[src/rtl/blackparrot_fpga_host_pkg.sv]
// Types shared by the BlackParrot FPGA host AXIL read/write demuxes.
package blackparrot_fpga_host_pkg;

    typedef enum logic [0:0] {
        e_ready = 1'b0,
        e_resp  = 1'b1
    } state_e;

endpackage

[src/rtl/bsg_axi_pkg.sv]
// AXI response encodings shared by the host-side AXI/AXIL adapters.
package bsg_axi_pkg;

    typedef enum logic [1:0] {
        e_axi_resp_okay   = 2'b00,
        e_axi_resp_exokay = 2'b01,
        e_axi_resp_slverr = 2'b10,
        e_axi_resp_decerr = 2'b11
    } axi_resp_type_e;

endpackage

[src/rtl/blackparrot_fpga_host_addr_decode.sv]
// Masked base-address decoder: lowest matching channel wins; offset strips the matched bits.
module blackparrot_fpga_host_addr_decode #(
    parameter int els_p        = 1,
    parameter int addr_width_p = 64
) (
    input  logic [addr_width_p-1:0]            addr_i,
    input  logic [els_p-1:0][addr_width_p-1:0] base_i,
    input  logic [els_p-1:0][addr_width_p-1:0] mask_i,
    output logic                               match_v_o,
    output logic [els_p-1:0]                   sel_o,
    output logic [addr_width_p-1:0]            offset_o
);

    // Priority scan from channel 0 upward.
    always_comb begin
        match_v_o = 1'b0;
        sel_o     = '0;
        offset_o  = '0;
        for (int i = 0; i < els_p; i++) begin
            if (!match_v_o && ((addr_i & mask_i[i]) == (base_i[i] & mask_i[i]))) begin
                match_v_o = 1'b1;
                sel_o[i]  = 1'b1;
                offset_o  = addr_i & ~mask_i[i];
            end else begin
                sel_o[i]  = 1'b0;
            end
        end
    end

endmodule

[src/rtl/bsg_two_fifo.sv]
// Two-entry ready/valid FIFO; the consumer pops with yumi_i (only when v_o is high).
module bsg_two_fifo #(
    parameter int width_p = 8
) (
    input  logic               clk_i,
    input  logic               reset_i,
    output logic               ready_o,
    input  logic [width_p-1:0] data_i,
    input  logic               v_i,
    output logic               v_o,
    output logic [width_p-1:0] data_o,
    input  logic               yumi_i
);

    logic [width_p-1:0] mem_r [2];
    logic               head_r;
    logic               tail_r;
    logic [1:0]         cnt_r;
    logic               enq_s;

    assign ready_o = (cnt_r != 2'd2);
    assign v_o     = (cnt_r != 2'd0);
    assign data_o  = mem_r[head_r];
    assign enq_s   = v_i & ready_o;

    // Pointer and occupancy tracking.
    always_ff @(posedge clk_i) begin
        if (reset_i) begin
            head_r <= 1'b0;
            tail_r <= 1'b0;
            cnt_r  <= 2'd0;
        end else begin
            head_r <= yumi_i ? ~head_r : head_r;
            tail_r <= enq_s ? ~tail_r : tail_r;
            cnt_r  <= cnt_r + {1'b0, enq_s} - {1'b0, yumi_i};
        end
    end

    // Storage; contents are don't-care until written.
    always_ff @(posedge clk_i) begin
        if (enq_s) begin
            mem_r[tail_r] <= data_i;
        end else begin
            mem_r[tail_r] <= mem_r[tail_r];
        end
    end

endmodule

[src/rtl/blackparrot_fpga_host_axil_write_demux.sv]
// AXI4-Lite write slave steering each write to one of CSR_ELS_P ready/valid channels,
// with masked decode, configurable error responses and an optional stall timeout.
module blackparrot_fpga_host_axil_write_demux
    import bsg_axi_pkg::*;
    import blackparrot_fpga_host_pkg::*;
#(
    parameter int S_AXIL_ADDR_WIDTH = 64,
    parameter int S_AXIL_DATA_WIDTH = 32,
    parameter int CSR_ELS_P         = 1,
    parameter logic [CSR_ELS_P-1:0][S_AXIL_ADDR_WIDTH-1:0] csr_addr_p = '0,
    parameter logic [CSR_ELS_P-1:0][S_AXIL_ADDR_WIDTH-1:0] csr_mask_p = '1,
    parameter int timeout_p         = 0,
    parameter int decerr_p          = 1,
    parameter int strict_strb_p     = 0,
    parameter int err_cnt_width_p   = 16
) (
    input  logic                           clk_i,
    input  logic                           reset_i,
    input  logic [S_AXIL_ADDR_WIDTH-1:0]   s_axil_awaddr,
    input  logic [2:0]                     s_axil_awprot,
    input  logic                           s_axil_awvalid,
    output logic                           s_axil_awready,
    input  logic [S_AXIL_DATA_WIDTH-1:0]   s_axil_wdata,
    input  logic [S_AXIL_DATA_WIDTH/8-1:0] s_axil_wstrb,
    input  logic                           s_axil_wvalid,
    output logic                           s_axil_wready,
    output logic                           s_axil_bvalid,
    input  logic                           s_axil_bready,
    output logic [1:0]                     s_axil_bresp,
    output logic [CSR_ELS_P-1:0]           fifo_v_o,
    input  logic [CSR_ELS_P-1:0]           fifo_ready_and_i,
    output logic [S_AXIL_DATA_WIDTH-1:0]   fifo_data_o,
    output logic [S_AXIL_ADDR_WIDTH-1:0]   fifo_addr_o,
    output logic                           err_v_o,
    output logic [err_cnt_width_p-1:0]     err_count_o
);

    localparam int STRB_W  = S_AXIL_DATA_WIDTH / 8;
    localparam int STALL_W = (timeout_p > 0) ? $clog2(timeout_p + 1) : 1;

    logic                         aw_ready_s, aw_v_s, w_ready_s, w_v_s, pop_s;
    logic [S_AXIL_ADDR_WIDTH-1:0] aw_addr_s, offset_s;
    logic [S_AXIL_DATA_WIDTH-1:0] w_data_s;
    logic [STRB_W-1:0]            w_strb_s;
    logic                         match_s, strb_bad_s, latch_s, err_n_s, unused_s;
    logic [CSR_ELS_P-1:0]         sel_s;
    state_e                       state_r, state_n;
    axi_resp_type_e               bresp_r, resp_n_s;
    logic [STALL_W-1:0]           stall_r, stall_n, stall_inc_s;
    logic                         err_v_r;
    logic [err_cnt_width_p-1:0]   err_cnt_r;

    assign unused_s = ^s_axil_awprot;

    bsg_two_fifo #(.width_p(S_AXIL_ADDR_WIDTH)) aw_fifo (
        .clk_i   (clk_i),
        .reset_i (reset_i),
        .ready_o (aw_ready_s),
        .data_i  (s_axil_awaddr),
        .v_i     (s_axil_awvalid),
        .v_o     (aw_v_s),
        .data_o  (aw_addr_s),
        .yumi_i  (pop_s)
    );

    bsg_two_fifo #(.width_p(S_AXIL_DATA_WIDTH + STRB_W)) w_fifo (
        .clk_i   (clk_i),
        .reset_i (reset_i),
        .ready_o (w_ready_s),
        .data_i  ({s_axil_wstrb, s_axil_wdata}),
        .v_i     (s_axil_wvalid),
        .v_o     (w_v_s),
        .data_o  ({w_strb_s, w_data_s}),
        .yumi_i  (pop_s)
    );

    blackparrot_fpga_host_addr_decode #(
        .els_p        (CSR_ELS_P),
        .addr_width_p (S_AXIL_ADDR_WIDTH)
    ) decode (
        .addr_i    (aw_addr_s),
        .base_i    (csr_addr_p),
        .mask_i    (csr_mask_p),
        .match_v_o (match_s),
        .sel_o     (sel_s),
        .offset_o  (offset_s)
    );

    // The buffers come out of reset empty but must not look ready while reset is held.
    assign s_axil_awready = aw_ready_s & ~reset_i;
    assign s_axil_wready  = w_ready_s & ~reset_i;
    assign s_axil_bvalid  = (state_r == e_resp);
    assign s_axil_bresp   = bresp_r;
    assign fifo_data_o    = w_data_s;
    assign fifo_addr_o    = offset_s;
    assign err_v_o        = err_v_r;
    assign err_count_o    = err_cnt_r;
    assign strb_bad_s     = (strict_strb_p != 0) && !(&w_strb_s);
    assign stall_inc_s    = stall_r + STALL_W'(1);

    // Transaction FSM: decode, forward, time out, then hold the response.
    always_comb begin
        state_n  = state_r;
        stall_n  = stall_r;
        pop_s    = 1'b0;
        latch_s  = 1'b0;
        err_n_s  = 1'b0;
        resp_n_s = e_axi_resp_okay;
        fifo_v_o = '0;
        case (state_r)
            e_ready: begin
                if (aw_v_s && w_v_s) begin
                    if (strb_bad_s) begin
                        latch_s  = 1'b1;
                        err_n_s  = 1'b1;
                        resp_n_s = e_axi_resp_slverr;
                    end else if (!match_s) begin
                        latch_s  = 1'b1;
                        err_n_s  = (decerr_p != 0);
                        resp_n_s = (decerr_p != 0) ? e_axi_resp_decerr : e_axi_resp_okay;
                    end else begin
                        fifo_v_o = sel_s;
                        if (|(sel_s & fifo_ready_and_i)) begin
                            latch_s  = 1'b1;
                        end else if ((timeout_p != 0) && (stall_inc_s == STALL_W'(timeout_p))) begin
                            latch_s  = 1'b1;
                            err_n_s  = 1'b1;
                            resp_n_s = e_axi_resp_slverr;
                        end else begin
                            stall_n  = stall_inc_s;
                        end
                    end
                    pop_s   = latch_s;
                    state_n = latch_s ? e_resp : e_ready;
                end else begin
                    state_n = e_ready;
                end
            end
            e_resp: begin
                if (s_axil_bready) begin
                    state_n = e_ready;
                    stall_n = '0;
                end else begin
                    state_n = e_resp;
                end
            end
            default: begin
                state_n = e_ready;
                stall_n = '0;
            end
        endcase
    end

    // State, latched response and saturating error counter.
    always_ff @(posedge clk_i) begin
        if (reset_i) begin
            state_r   <= e_ready;
            stall_r   <= '0;
            bresp_r   <= e_axi_resp_okay;
            err_v_r   <= 1'b0;
            err_cnt_r <= '0;
        end else begin
            state_r <= state_n;
            stall_r <= stall_n;
            err_v_r <= err_n_s;
            bresp_r <= latch_s ? resp_n_s : bresp_r;
            if (err_n_s && !(&err_cnt_r)) begin
                err_cnt_r <= err_cnt_r + err_cnt_width_p'(1);
            end else begin
                err_cnt_r <= err_cnt_r;
            end
        end
    end

endmodule

[config.mk]
export PLATFORM = ihp-sg13g2
export DESIGN_NAME = blackparrot_fpga_host_axil_write_demux
export DESIGN_NICKNAME = d
export VERILOG_FILES = /design/src/rtl/blackparrot_fpga_host_pkg.sv /design/src/rtl/bsg_axi_pkg.sv /design/src/rtl/blackparrot_fpga_host_addr_decode.sv /design/src/rtl/bsg_two_fifo.sv /design/src/rtl/blackparrot_fpga_host_axil_write_demux.sv
export SDC_FILE = /design/constraint.sdc
export NUM_CORES = 1
export LEC_CHECK = 0
export BUFFER_PORTS_ARGS = -buffer_cell sg13g2_buf_2
export CELL_PAD_IN_SITES_DETAIL_PLACEMENT = 1
export CELL_PAD_IN_SITES_GLOBAL_PLACEMENT = 1
export CORE_ASPECT_RATIO = 0.5
export CORE_UTILIZATION = 41
export DETAILED_ROUTE_END_ITERATION = 8
export HOLD_SLACK_MARGIN = 0.03
export PLACE_DENSITY_LB_ADDON = 0.1
export SLEW_MARGIN = 20
export SYNTH_ARGS = -nofsm -noshare
export SYNTH_HDL_FRONTEND = slang
export SYNTH_SLANG_ARGS = --single-unit
export TNS_END_PERCENT = 100
[constraint.sdc]
create_clock -name clk_i -period 1.39 [get_ports clk_i]
set_clock_uncertainty 0.05 [all_clocks]
set_input_delay 0.0695 -clock clk_i [delete_from_list [all_inputs] [get_ports clk_i]]
set_output_delay 0.0695 -clock clk_i [all_outputs]
set_load 0.005 [all_outputs]
==> flow_metrics.env, run 1 <==
export IMPL_outcome="finished with violations"
export IMPL_clock_path_buffers=3
export IMPL_drc=0
export IMPL_path_delay_family="simple AND/OR/NAND/NOR gates"
export IMPL_grt_max_degree=9
export IMPL_dp_hpwl_um=27600
export IMPL_die_y_um=181
export IMPL_port_buffers=156
export IMPL_clock_sinks=221
export IMPL_syn_inst=741
export IMPL_clkTransAtPathRegs_ps=30
export IMPL_vias_per_cell=4.92
export IMPL_start_util_pct=41.9
export IMPL_ioPinCount=228
export IMPL_drive_gt1_share_pct=18.1
export IMPL_grt_overflow_total=0
export IMPL_grt_pass1_wl_um=56600
export IMPL_cts_made_buffers=33
export IMPL_slowest_delay_ps=190
export IMPL_p_total_uw=22800
export IMPL_drv_fanout=0
export IMPL_top_usage_layer="Metal2"
export IMPL_cp_end_kind="flop"
export IMPL_tightest_slew_ps=254
export IMPL_grt_use_metal4_pct=0
export IMPL_rows=38
export IMPL_place_inst=1267
export IMPL_p_per_area_mw_per_mm2=899
export IMPL_cts_tree="built"
export IMPL_core_mm2=0.0420
export IMPL_synth_area_mm2=0.0176
export IMPL_wl_per_cell_um=26.2
export IMPL_fmax_mhz=581
export IMPL_period_needed_ps=1720
export IMPL_grt_pass1_vias=7996
export IMPL_startpoint_type="flop"
export IMPL_htreeDepth=2
export IMPL_gp_congestion=0.516
export IMPL_antennaDiodeCount=0
export IMPL_fin_crit_sh_pct=124
export IMPL_die_w_um=328
export IMPL_yosysWarningCount=1
export IMPL_final_cell_area_mm2=0.0253
export IMPL_synthSimpleGateAreaFrac_pct=7.54
export IMPL_r2r_slack_ps=-330
export IMPL_cp_slowest_cell="nor4_1"
export IMPL_grt_metal3_usage_pct=11.6
export IMPL_maxCapViolations=0
export IMPL_synth_comb_area_leader="multiplexers"
export IMPL_path_buf_inv=5
export IMPL_die_area_mm2=0.0595
export IMPL_critPathKind="flop to flop"
export IMPL_syn_to_final_growth_pct=43.9
export IMPL_synth_seq_cells=221
export IMPL_root_buffer="buf_16"
export IMPL_drt_iter0_drc=186
export IMPL_setup_slack_ps=-331
export IMPL_vias=6900
export IMPL_grt_setup_unrepaired="yes"
export IMPL_critPathRequiredTime_ps=1460
export IMPL_final_setup_viol_count=28
export IMPL_synth_xor_area_share_pct=0.330
export IMPL_tap_cells=0
export IMPL_peakVddDrop_v=0.00933
export IMPL_grt_util_metal2_pct=21.2
export IMPL_worst_ep_arrival_time_ps=1790
export IMPL_grt_usage_pct=7.97
export IMPL_place_area_mm2=0.0219
export IMPL_final_hold_violation_count=0
export IMPL_path_cells="nor4_1 > nand4_1 > buf_2 > or4_1 > a22oi_1 > buf_8 > buf_16 > buf_1 > buf_16 > or3_1 > a21oi_2"
export IMPL_crit_fanout=6
export IMPL_muxShareOfSynthArea_pct=23.7
export IMPL_antenna_left=0
export IMPL_min_path_type="primary input to flop"
export IMPL_synth_cell_types=29
export IMPL_final_nets=1513
export IMPL_syn_avg_cell_area_um2=23.7
export IMPL_insertion_delay_ps=250
export IMPL_synth_seq_area_share_pct=61.5
export IMPL_slew_headroom_pct=89.9
export IMPL_crit_top_cell="buf_16"
export IMPL_fin_util_pct=60.3
export IMPL_slew_violations=0
export IMPL_final_cells=1403
export IMPL_fin_tns_setup_ps=-8000
export IMPL_p_leak_uw=1.11
export IMPL_antenna_found_initial=0
export IMPL_violations="setup timing"
export IMPL_drtPass1Iterations=4
export IMPL_wirelength_um=36700
export IMPL_synth_compound_area_share_pct=2.26
-- cell families (layout without fill, tap and decap cells) --
logic type	Yosys count	in the layout
AO/OA/AOI/OAI	43	43
buffers and inverters	108	487
AND/OR/NAND/NOR	133	133
XOR/XNOR	4	4
other	2	285
flip-flops	221	221
multiplexers	230	230
-- what timing repair did --
action,CTS,global route
setup buffers,5,3
setup endpoints to repair,30,37
hold buffers,98,0
cloned,0,0
gates resized for setup,20,16
pin swaps,12,10
hold endpoints to repair,194,0
-- synthesized netlist by cell type, drive strengths merged --
master | n | area share, %
a21oi | 21 | 1.1
a221oi | 1 | 0.083
a22oi | 1 | 0.062
and2 | 6 | 0.31
and4 | 3 | 0.25
buf | 102 | 4.3
dfrbpq | 221 | 62
inv | 6 | 0.19
mux2 | 230 | 24
nand2 | 13 | 0.56
nand2b | 5 | 0.26
nand3 | 12 | 0.62
nand3b | 1 | 0.072
nand4 | 12 | 0.74
nor2 | 20 | 0.83
nor2b | 5 | 0.26
nor3 | 8 | 0.41
nor4 | 28 | 1.8
o21ai | 20 | 1.0
or2 | 2 | 0.10
or3 | 14 | 1.0
or4 | 4 | 0.33
tiehi | 1 | 0.041
tielo | 1 | 0.041
xor2 | 4 | 0.33
-- flip-flops by register name, summed over array words and instances (netlist names), named ones only --
name            flops
aw_fifo.cnt_r       2
w_fifo.mem_r       64
aw_fifo.head_r      1
w_fifo.tail_r       1
aw_fifo.mem_r     128
s_axil_bresp        1
w_fifo.cnt_r        2
s_axil_bvalid       1
err_v_o             1
w_fifo.head_r       1
err_count_o        16
aw_fifo.tail_r      1
-- path summary, 6_finish.rpt --
kind	startpoint	endpoint	depth (start not counted)
min	s_axil_wvalid	w_fifo.tail_r	4
max reg2reg	aw_fifo.mem_r[0][57]	err_count_o[6]	11
max	aw_fifo.mem_r[0][57]	err_count_o[6]	11
min reg2reg	aw_fifo.mem_r[0][40]	aw_fifo.mem_r[0][40]	1
-- layout make-up --
type                            instances  area (um^2)
Clock buffer                           34         1520
Multi-Input combinational cell        410         6110
Tie cell                              285         2070
Sequential cell                       221        10800
Fill cell                            2528        16700
Inverter                                6         32.7
Timing Repair Buffer                  447         4740
-- per-stage QoR --
step / setup slack [ps] / hold WS, ps
5_1_grt: -433 / 58.3
2_1_floorplan: 66.2 / 149
3_5_place_dp: -305 / 215
3_3_place_gp: -283 / 216
4_1_cts: -373 / 38.0
6_report: -331 / 69.5
-- where the power goes --
part | switching (uW) | internal (uW)
Combinational | 1600 | 2910
Clock | 1820 | 3510
Sequential | 899 | 12000
Total | 4320 | 18400
-- cells in the final DEF (no fill, tap or decap), drive strengths merged, types with 13 or more instances in the layout --
| cell | instances |
|---|---|
| o21ai | 20 |
| nor4 | 28 |
| mux2 | 230 |
| nand2 | 13 |
| buf | 383 |
| dfrbpq | 221 |
| or3 | 14 |
| tielo | 64 |
| tiehi | 221 |
| nor2 | 20 |
| a21oi | 21 |
| dlygate4sd3 | 98 |
-- layer usage --
metal | wire length (um) | share of wire, %
Metal3 | 14200 | 39
Metal5 | 0 | 0
Metal2 | 22400 | 61
Metal4 | 60 | 0.16
-- tightest hold or removal path, stage by stage --
cell	delay, ps
buf_2	80
nand2_1	60
xor2_1	80
nor2_1	40
(Power assumes the default switching activity.)
==> inputs of run 2 (changes only) <==
- CORE_UTILIZATION: 41 -> 43
- SLEW_MARGIN: 20 -> not set
- SYNTH_HIERARCHICAL: not set -> 1
==> run 2 against run 1 <==
Compared with the run above: the flow still finishes with violations (setup timing); setup slack worse by 440 ps; utilization increased by 2.4 points; first-iteration DRC count rose by 65%; die area rose by 14%; design area grew 21%; critical endpoint is now err_count_o[9]; highest routed layer unchanged.
==> flow_metrics.env, run 2 <==
export IMPL_cts_made_buffers=33
export IMPL_htreeDepth=2
export IMPL_period_needed_ps=2160
export IMPL_drc=0
export IMPL_p_total_uw=27000
export IMPL_wirelength_um=48500
export IMPL_vias=9036
export IMPL_vias_per_cell=4.80
export IMPL_die_w_um=352
export IMPL_hp_start="reset_i"
export IMPL_synth_area_mm2=0.0216
export IMPL_maxCapViolations=0
export IMPL_insertion_delay_ps=250
export IMPL_violations="setup timing"
export IMPL_grt_max_degree=9
export IMPL_grt_usage_pct=9.20
export IMPL_fmax_mhz=462
export IMPL_clock_path_buffers=3
export IMPL_grt_pass1_wl_um=74200
export IMPL_final_cell_area_mm2=0.0307
export IMPL_slew_violations=0
export IMPL_syn_avg_cell_area_um2=22.8
export IMPL_final_nets=1991
export IMPL_p_per_area_mw_per_mm2=879
export IMPL_wl_per_cell_um=25.8
export IMPL_path_delay_family="simple AND/OR/NAND/NOR gates"
export IMPL_critPathKind="flop to flop"
export IMPL_cts_tree="built"
export IMPL_largest_reg_flops=128
export IMPL_yosysWarningCount=6
export IMPL_final_cell_mix="tiehi (349), mux2_1 (285), buf_1 (240)"
export IMPL_antenna_found_initial=0
export IMPL_critPathRequiredTime_ps=1470
export IMPL_slew_headroom_pct=85.0
export IMPL_fill_cells=3032
export IMPL_multi_input_area_mm2=0.00929
export IMPL_antenna_left=0
export IMPL_dp_slack_ps=-877
export IMPL_grt_setup_unrepaired="yes"
export IMPL_antennaDiodeCount=0
export IMPL_fin_crit_sh_pct=156
export IMPL_cp_end_kind="flop"
export IMPL_final_setup_viol_count=28
export IMPL_syn_to_final_growth_pct=42.2
export IMPL_place_area_mm2=0.0272
export IMPL_ioPinCount=228
export IMPL_die_area_mm2=0.0681
export IMPL_cp_slowest_cell="or4_1"
export IMPL_drive_gt1_share_pct=17.7
export IMPL_path_buf_inv=5
export IMPL_p_leak_uw=1.19
export IMPL_crit_fanout=7
export IMPL_drtPass1Iterations=4
export IMPL_regMostFlops="aw_fifo/mem_r"
export IMPL_startpoint_type="flop"
export IMPL_die_y_um=193
export IMPL_start_util_pct=44.1
export IMPL_drv_fanout=0
export IMPL_final_hold_violation_count=0
export IMPL_core_mm2=0.0490
export IMPL_slowest_delay_ps=250
export IMPL_path_cells="buf_16 > buf_16 > mux2_1 > xor2_1 > a22oi_1 > nand4_1 > or4_1 > nor2_2 > buf_8 > buf_1 > or3_2 > buf_1 > nor4_2 > mux2_1"
export IMPL_seq_area_mm2=0.0108
export IMPL_min_path_type="primary input to flop"
export IMPL_dp_hpwl_um=38100
export IMPL_final_common_cell="tiehi"
export IMPL_rows=41
export IMPL_syn_inst=946
export IMPL_tap_cells=0
export IMPL_gp_congestion=0.523
export IMPL_port_buffers=156
export IMPL_clkTransAtPathRegs_ps=30
export IMPL_setup_slack_ps=-773
export IMPL_grt_overflow_total=0
export IMPL_grt_pass1_vias=10400
export IMPL_tightest_slew_ps=377
export IMPL_worst_ep_arrival_time_ps=2250
export IMPL_outcome="finished with violations"
export IMPL_clock_sinks=221
export IMPL_peakVddDrop_v=0.0110
export IMPL_drt_iter0_drc=306
export IMPL_root_buffer="buf_16"
run 2: timing repair:
item,4_1_cts,5_1_grt
pin swaps,26,26
resized for setup,23,20
hold endpoints to repair,196,0
endpoints found under the setup margin,28,53
hold buffers,100,0
setup buffers,8,9
run 2: stage by stage:
stage	TNS, ps	utilization (%)	std cells	hold WS [ps]
floorplan	-11650	-	1355	72.2
global placement	-20940	55.5	1730	217
detailed placement	-22500	55.5	1730	219
CTS	-19220	62.3	1872	30.8
global route	-23300	62.7	1881	49.1
finish	-19470	62.7	1881	61.2
run 2: power breakdown:
part	switching (uW)	internal, uW
combinational	3540	5090
clock	1890	3510
sequential	879	12100
total	6300	20700
run 2: layout make-up:
cell class	instances	share of cell area [%]
multi-input combinational	585	30.2
inverter	82	1.50
sequential	221	35.2
tie	413	9.75
timing repair buffer	546	18.3
clock buffer	34	4.95
run 2: worst paths after layout:
kind,endpoint,slack (ps),cells after the start
max reg2reg,err_count_o[9],-770,14
max,err_count_o[9],-770,14
min,err_count_o[9],60,3
min reg2reg,w_fifo/mem_r[1][21],270,1
run 2: routing by layer:
layer | vias up | routed length (um) | global-route usage (%)
Metal1 | 5003 | - | -
Metal2 | 3990 | 29800 | 24.9
Metal3 | 43 | 18400 | 13.2
Metal4 | 0 | 278 | 0
Metal5 | - | 0 | 0
run 2: tightest hold or removal path, cell delays in order:
cell	delay, ps
buf_2	100
nor2_1	50
mux2_1	110
==> inputs of run 3 (changes only) <==
- CORE_UTILIZATION: 43 -> 44
- CTS_BUF_LIST: not set -> sg13g2_buf_8
==> run 3 against run 2 <==
Compared with the run above: the run still ends with setup timing unresolved; sequential share of layout area up 0.61 points; register-to-register slack worse by 110 ps; design area is 1.7% lower; critical path type unchanged; setup slack got worse by 110 ps; worst hold slack gained 200 ps.
==> flow_metrics.env, run 3 (synthesis results as in run 2) <==
export IMPL_antennaDiodeCount=0
export IMPL_reg2reg_depth=15
export IMPL_final_cell_area_mm2=0.0302
export IMPL_r2r_end="w_fifo/cnt_r[0]"
export IMPL_drive_gt1_share_pct=17.7
export IMPL_power_frac_seq_pct=51.9
export IMPL_dp_slack_ps=-964
export IMPL_p_int_uw=19000
export IMPL_critPathRequiredTime_ps=1490
export IMPL_crit_fanout=8
export IMPL_final_nets=2002
export IMPL_wl_per_cell_um=25.5
export IMPL_hp_start="s_axil_bvalid"
export IMPL_largest_reg_flops=128
export IMPL_grt_pass1_wl_um=73100
export IMPL_final_cell_mix="tiehi (349), mux2_1 (286), buf_1 (253)"
export IMPL_maxCapViolations=0
export IMPL_clock_path_buffers=3
export IMPL_peakVddDrop_v=0.00905
export IMPL_min_path_type="flop to flop"
export IMPL_clock_sinks=221
export IMPL_insertion_delay_ps=290
export IMPL_die_w_um=348
export IMPL_cts_tree="built"
export IMPL_die_y_um=192
export IMPL_place_inst=1737
export IMPL_place_area_mm2=0.0272
export IMPL_wirelength_um=48300
export IMPL_cp_slowest_cell="or4_1"
export IMPL_vias_per_cell=4.82
export IMPL_fill_cells=3085
export IMPL_drtPass1Iterations=4
export IMPL_final_cells=1892
export IMPL_violations="setup timing"
export IMPL_die_area_mm2=0.0668
export IMPL_antenna_left=0
export IMPL_switching_power_uw=6000
export IMPL_cp_end_kind="flop"
export IMPL_startpoint_type="flop"
export IMPL_fin_crit_sh_pct=163
export IMPL_outcome="finished with violations"
export IMPL_p_leak_uw=1.15
export IMPL_final_common_cell="tiehi"
export IMPL_slowest_delay_ps=270
export IMPL_setup_slack_ps=-880
export IMPL_rows=41
export IMPL_period_needed_ps=2270
export IMPL_grt_overflow_total=0
export IMPL_path_delay_family="simple AND/OR/NAND/NOR gates"
export IMPL_multi_input_area_mm2=0.00931
export IMPL_syn_to_final_growth_pct=39.8
export IMPL_root_buffer="buf_8"
export IMPL_hold_depth=2
export IMPL_clkTransAtPathRegs_ps=30
export IMPL_final_setup_viol_count=28
export IMPL_path_buf_inv=5
export IMPL_grt_max_degree=9
export IMPL_critPathKind="flop to flop"
export IMPL_tightest_slew_ps=401
export IMPL_grt_pass1_vias=10200
export IMPL_antenna_found_initial=0
export IMPL_worst_ep_arrival_time_ps=2370
export IMPL_vias=9120
export IMPL_slew_headroom_pct=84.0
export IMPL_port_buffers=156
export IMPL_core_mm2=0.0485
export IMPL_drt_iter0_drc=312
export IMPL_final_hold_violation_count=0
export IMPL_path_cells="buf_16 > buf_16 > mux2_1 > xor2_1 > a22oi_1 > buf_2 > nand4_1 > or4_1 > nor2_2 > buf_2 > nand2_2 > a21oi_2 > buf_1 > nor2_2 > mux2_1"
export IMPL_grt_setup_unrepaired="yes"
export IMPL_htreeDepth=2
export IMPL_regMostFlops="aw_fifo/mem_r"
export IMPL_ioPinCount=228
export IMPL_drc=0
export IMPL_netSwitchingFraction_pct=24.0
export IMPL_gp_congestion=0.513
export IMPL_r2r_slack_ps=-880
export IMPL_p_per_area_mw_per_mm2=829
export IMPL_grt_usage_pct=9.24
export IMPL_wl_metal2_um=30200
export IMPL_slew_violations=0
export IMPL_seq_area_mm2=0.0108
export IMPL_tap_cells=0
export IMPL_route_metal3_wl_um=17900
export IMPL_start_util_pct=44.5
export IMPL_dp_hpwl_um=37300
export IMPL_p_total_uw=25000
export IMPL_drv_fanout=0
export IMPL_clkPwrFrac_pct=13.6
export IMPL_combPwrFrac_pct=34.5
export IMPL_fmax_mhz=441
export IMPL_holdPathEnd="s_axil_bvalid"
export IMPL_wl_metal4_um=263
export IMPL_cts_made_buffers=33
==> run 3: cell count changes in the layout (fill, tap and decap cells not counted), moves of 2 or more <==
cell     before  now
a21oi_1      11    8
a21oi_2       6    9
buf_1       240  253
buf_16       36    6
buf_2       179  176
buf_4         8    5
buf_8        17   50
nor3_1        5    3
nor3_2        4    6
==> run 3: timing repair <==
action                                  4_1_cts  5_1_grt
setup buffers                                11       11
resized for setup                            31       29
hold buffers                                101        0
pin swaps                                    32       25
endpoints found under the hold margin       199        0
endpoints found under the setup margin       52      105
==> run 3: worst max path at each step <==
stage | depth (start not counted) | to | startpoint | slack, ps
floorplan | 15 | aw_fifo/cnt_r[1] | flop | -500
global placement | 12 | err_count_o[13] | flop | -880
detailed placement | 13 | err_count_o[14] | flop | -960
CTS | 13 | fifo_v_o | flop | -920
global route | 14 | fifo_v_o | flop | -1060
finish | 15 | w_fifo/cnt_r[0] | flop | -880
==> run 3: area by class of cell <==
type	instances	share of cell area (%)
tie cells	413	9.92
clock buffers	34	2.65
multi-input cells	585	30.8
flip-flops and latches	221	35.9
inverters	82	1.53
repair buffers	557	19.2
==> run 3: power by group through the flow <==
stage | Sequential (uW) | Combinational (uW) | Clock [uW]
after CTS | 13000 | 8580 | 3480
after detailed placement | 13100 | 8180 | 0
after global routing | 13200 | 9440 | 3720
after global placement | 13000 | 7990 | 0
after floorplan | 12800 | 5440 | 0
final | 13000 | 8640 | 3410
==> run 3: per-stage QoR <==
stage | hold WS [ps] | TNS (ps) | utilization [%]
final | 259 | -22680 | 62.3
after global routing | 270 | -26880 | 62.3
after global placement | 216 | -23000 | 56.1
after CTS | 266 | -22890 | 61.7
after detailed placement | 219 | -25210 | 56.1
after floorplan | 72.2 | -11650 | -
==> run 3: tightest hold or removal path, cell delays in order (launching register included) <==
cell and delay (ps):
dfrbpq_1 190, a21oi_2 60, nor2_1 30
==> run 3: per-layer routing <==
| metal | GRT usage [%] | vias to the layer above | share of wire (%) |
|---|---|---|---|
| Metal5 | 0 | - | 0 |
| Metal4 | 0 | 0 | 0.54 |
| Metal3 | 12.9 | 56 | 37 |
| Metal2 | 25.5 | 4034 | 62 |
| Metal1 | - | 5030 | - |
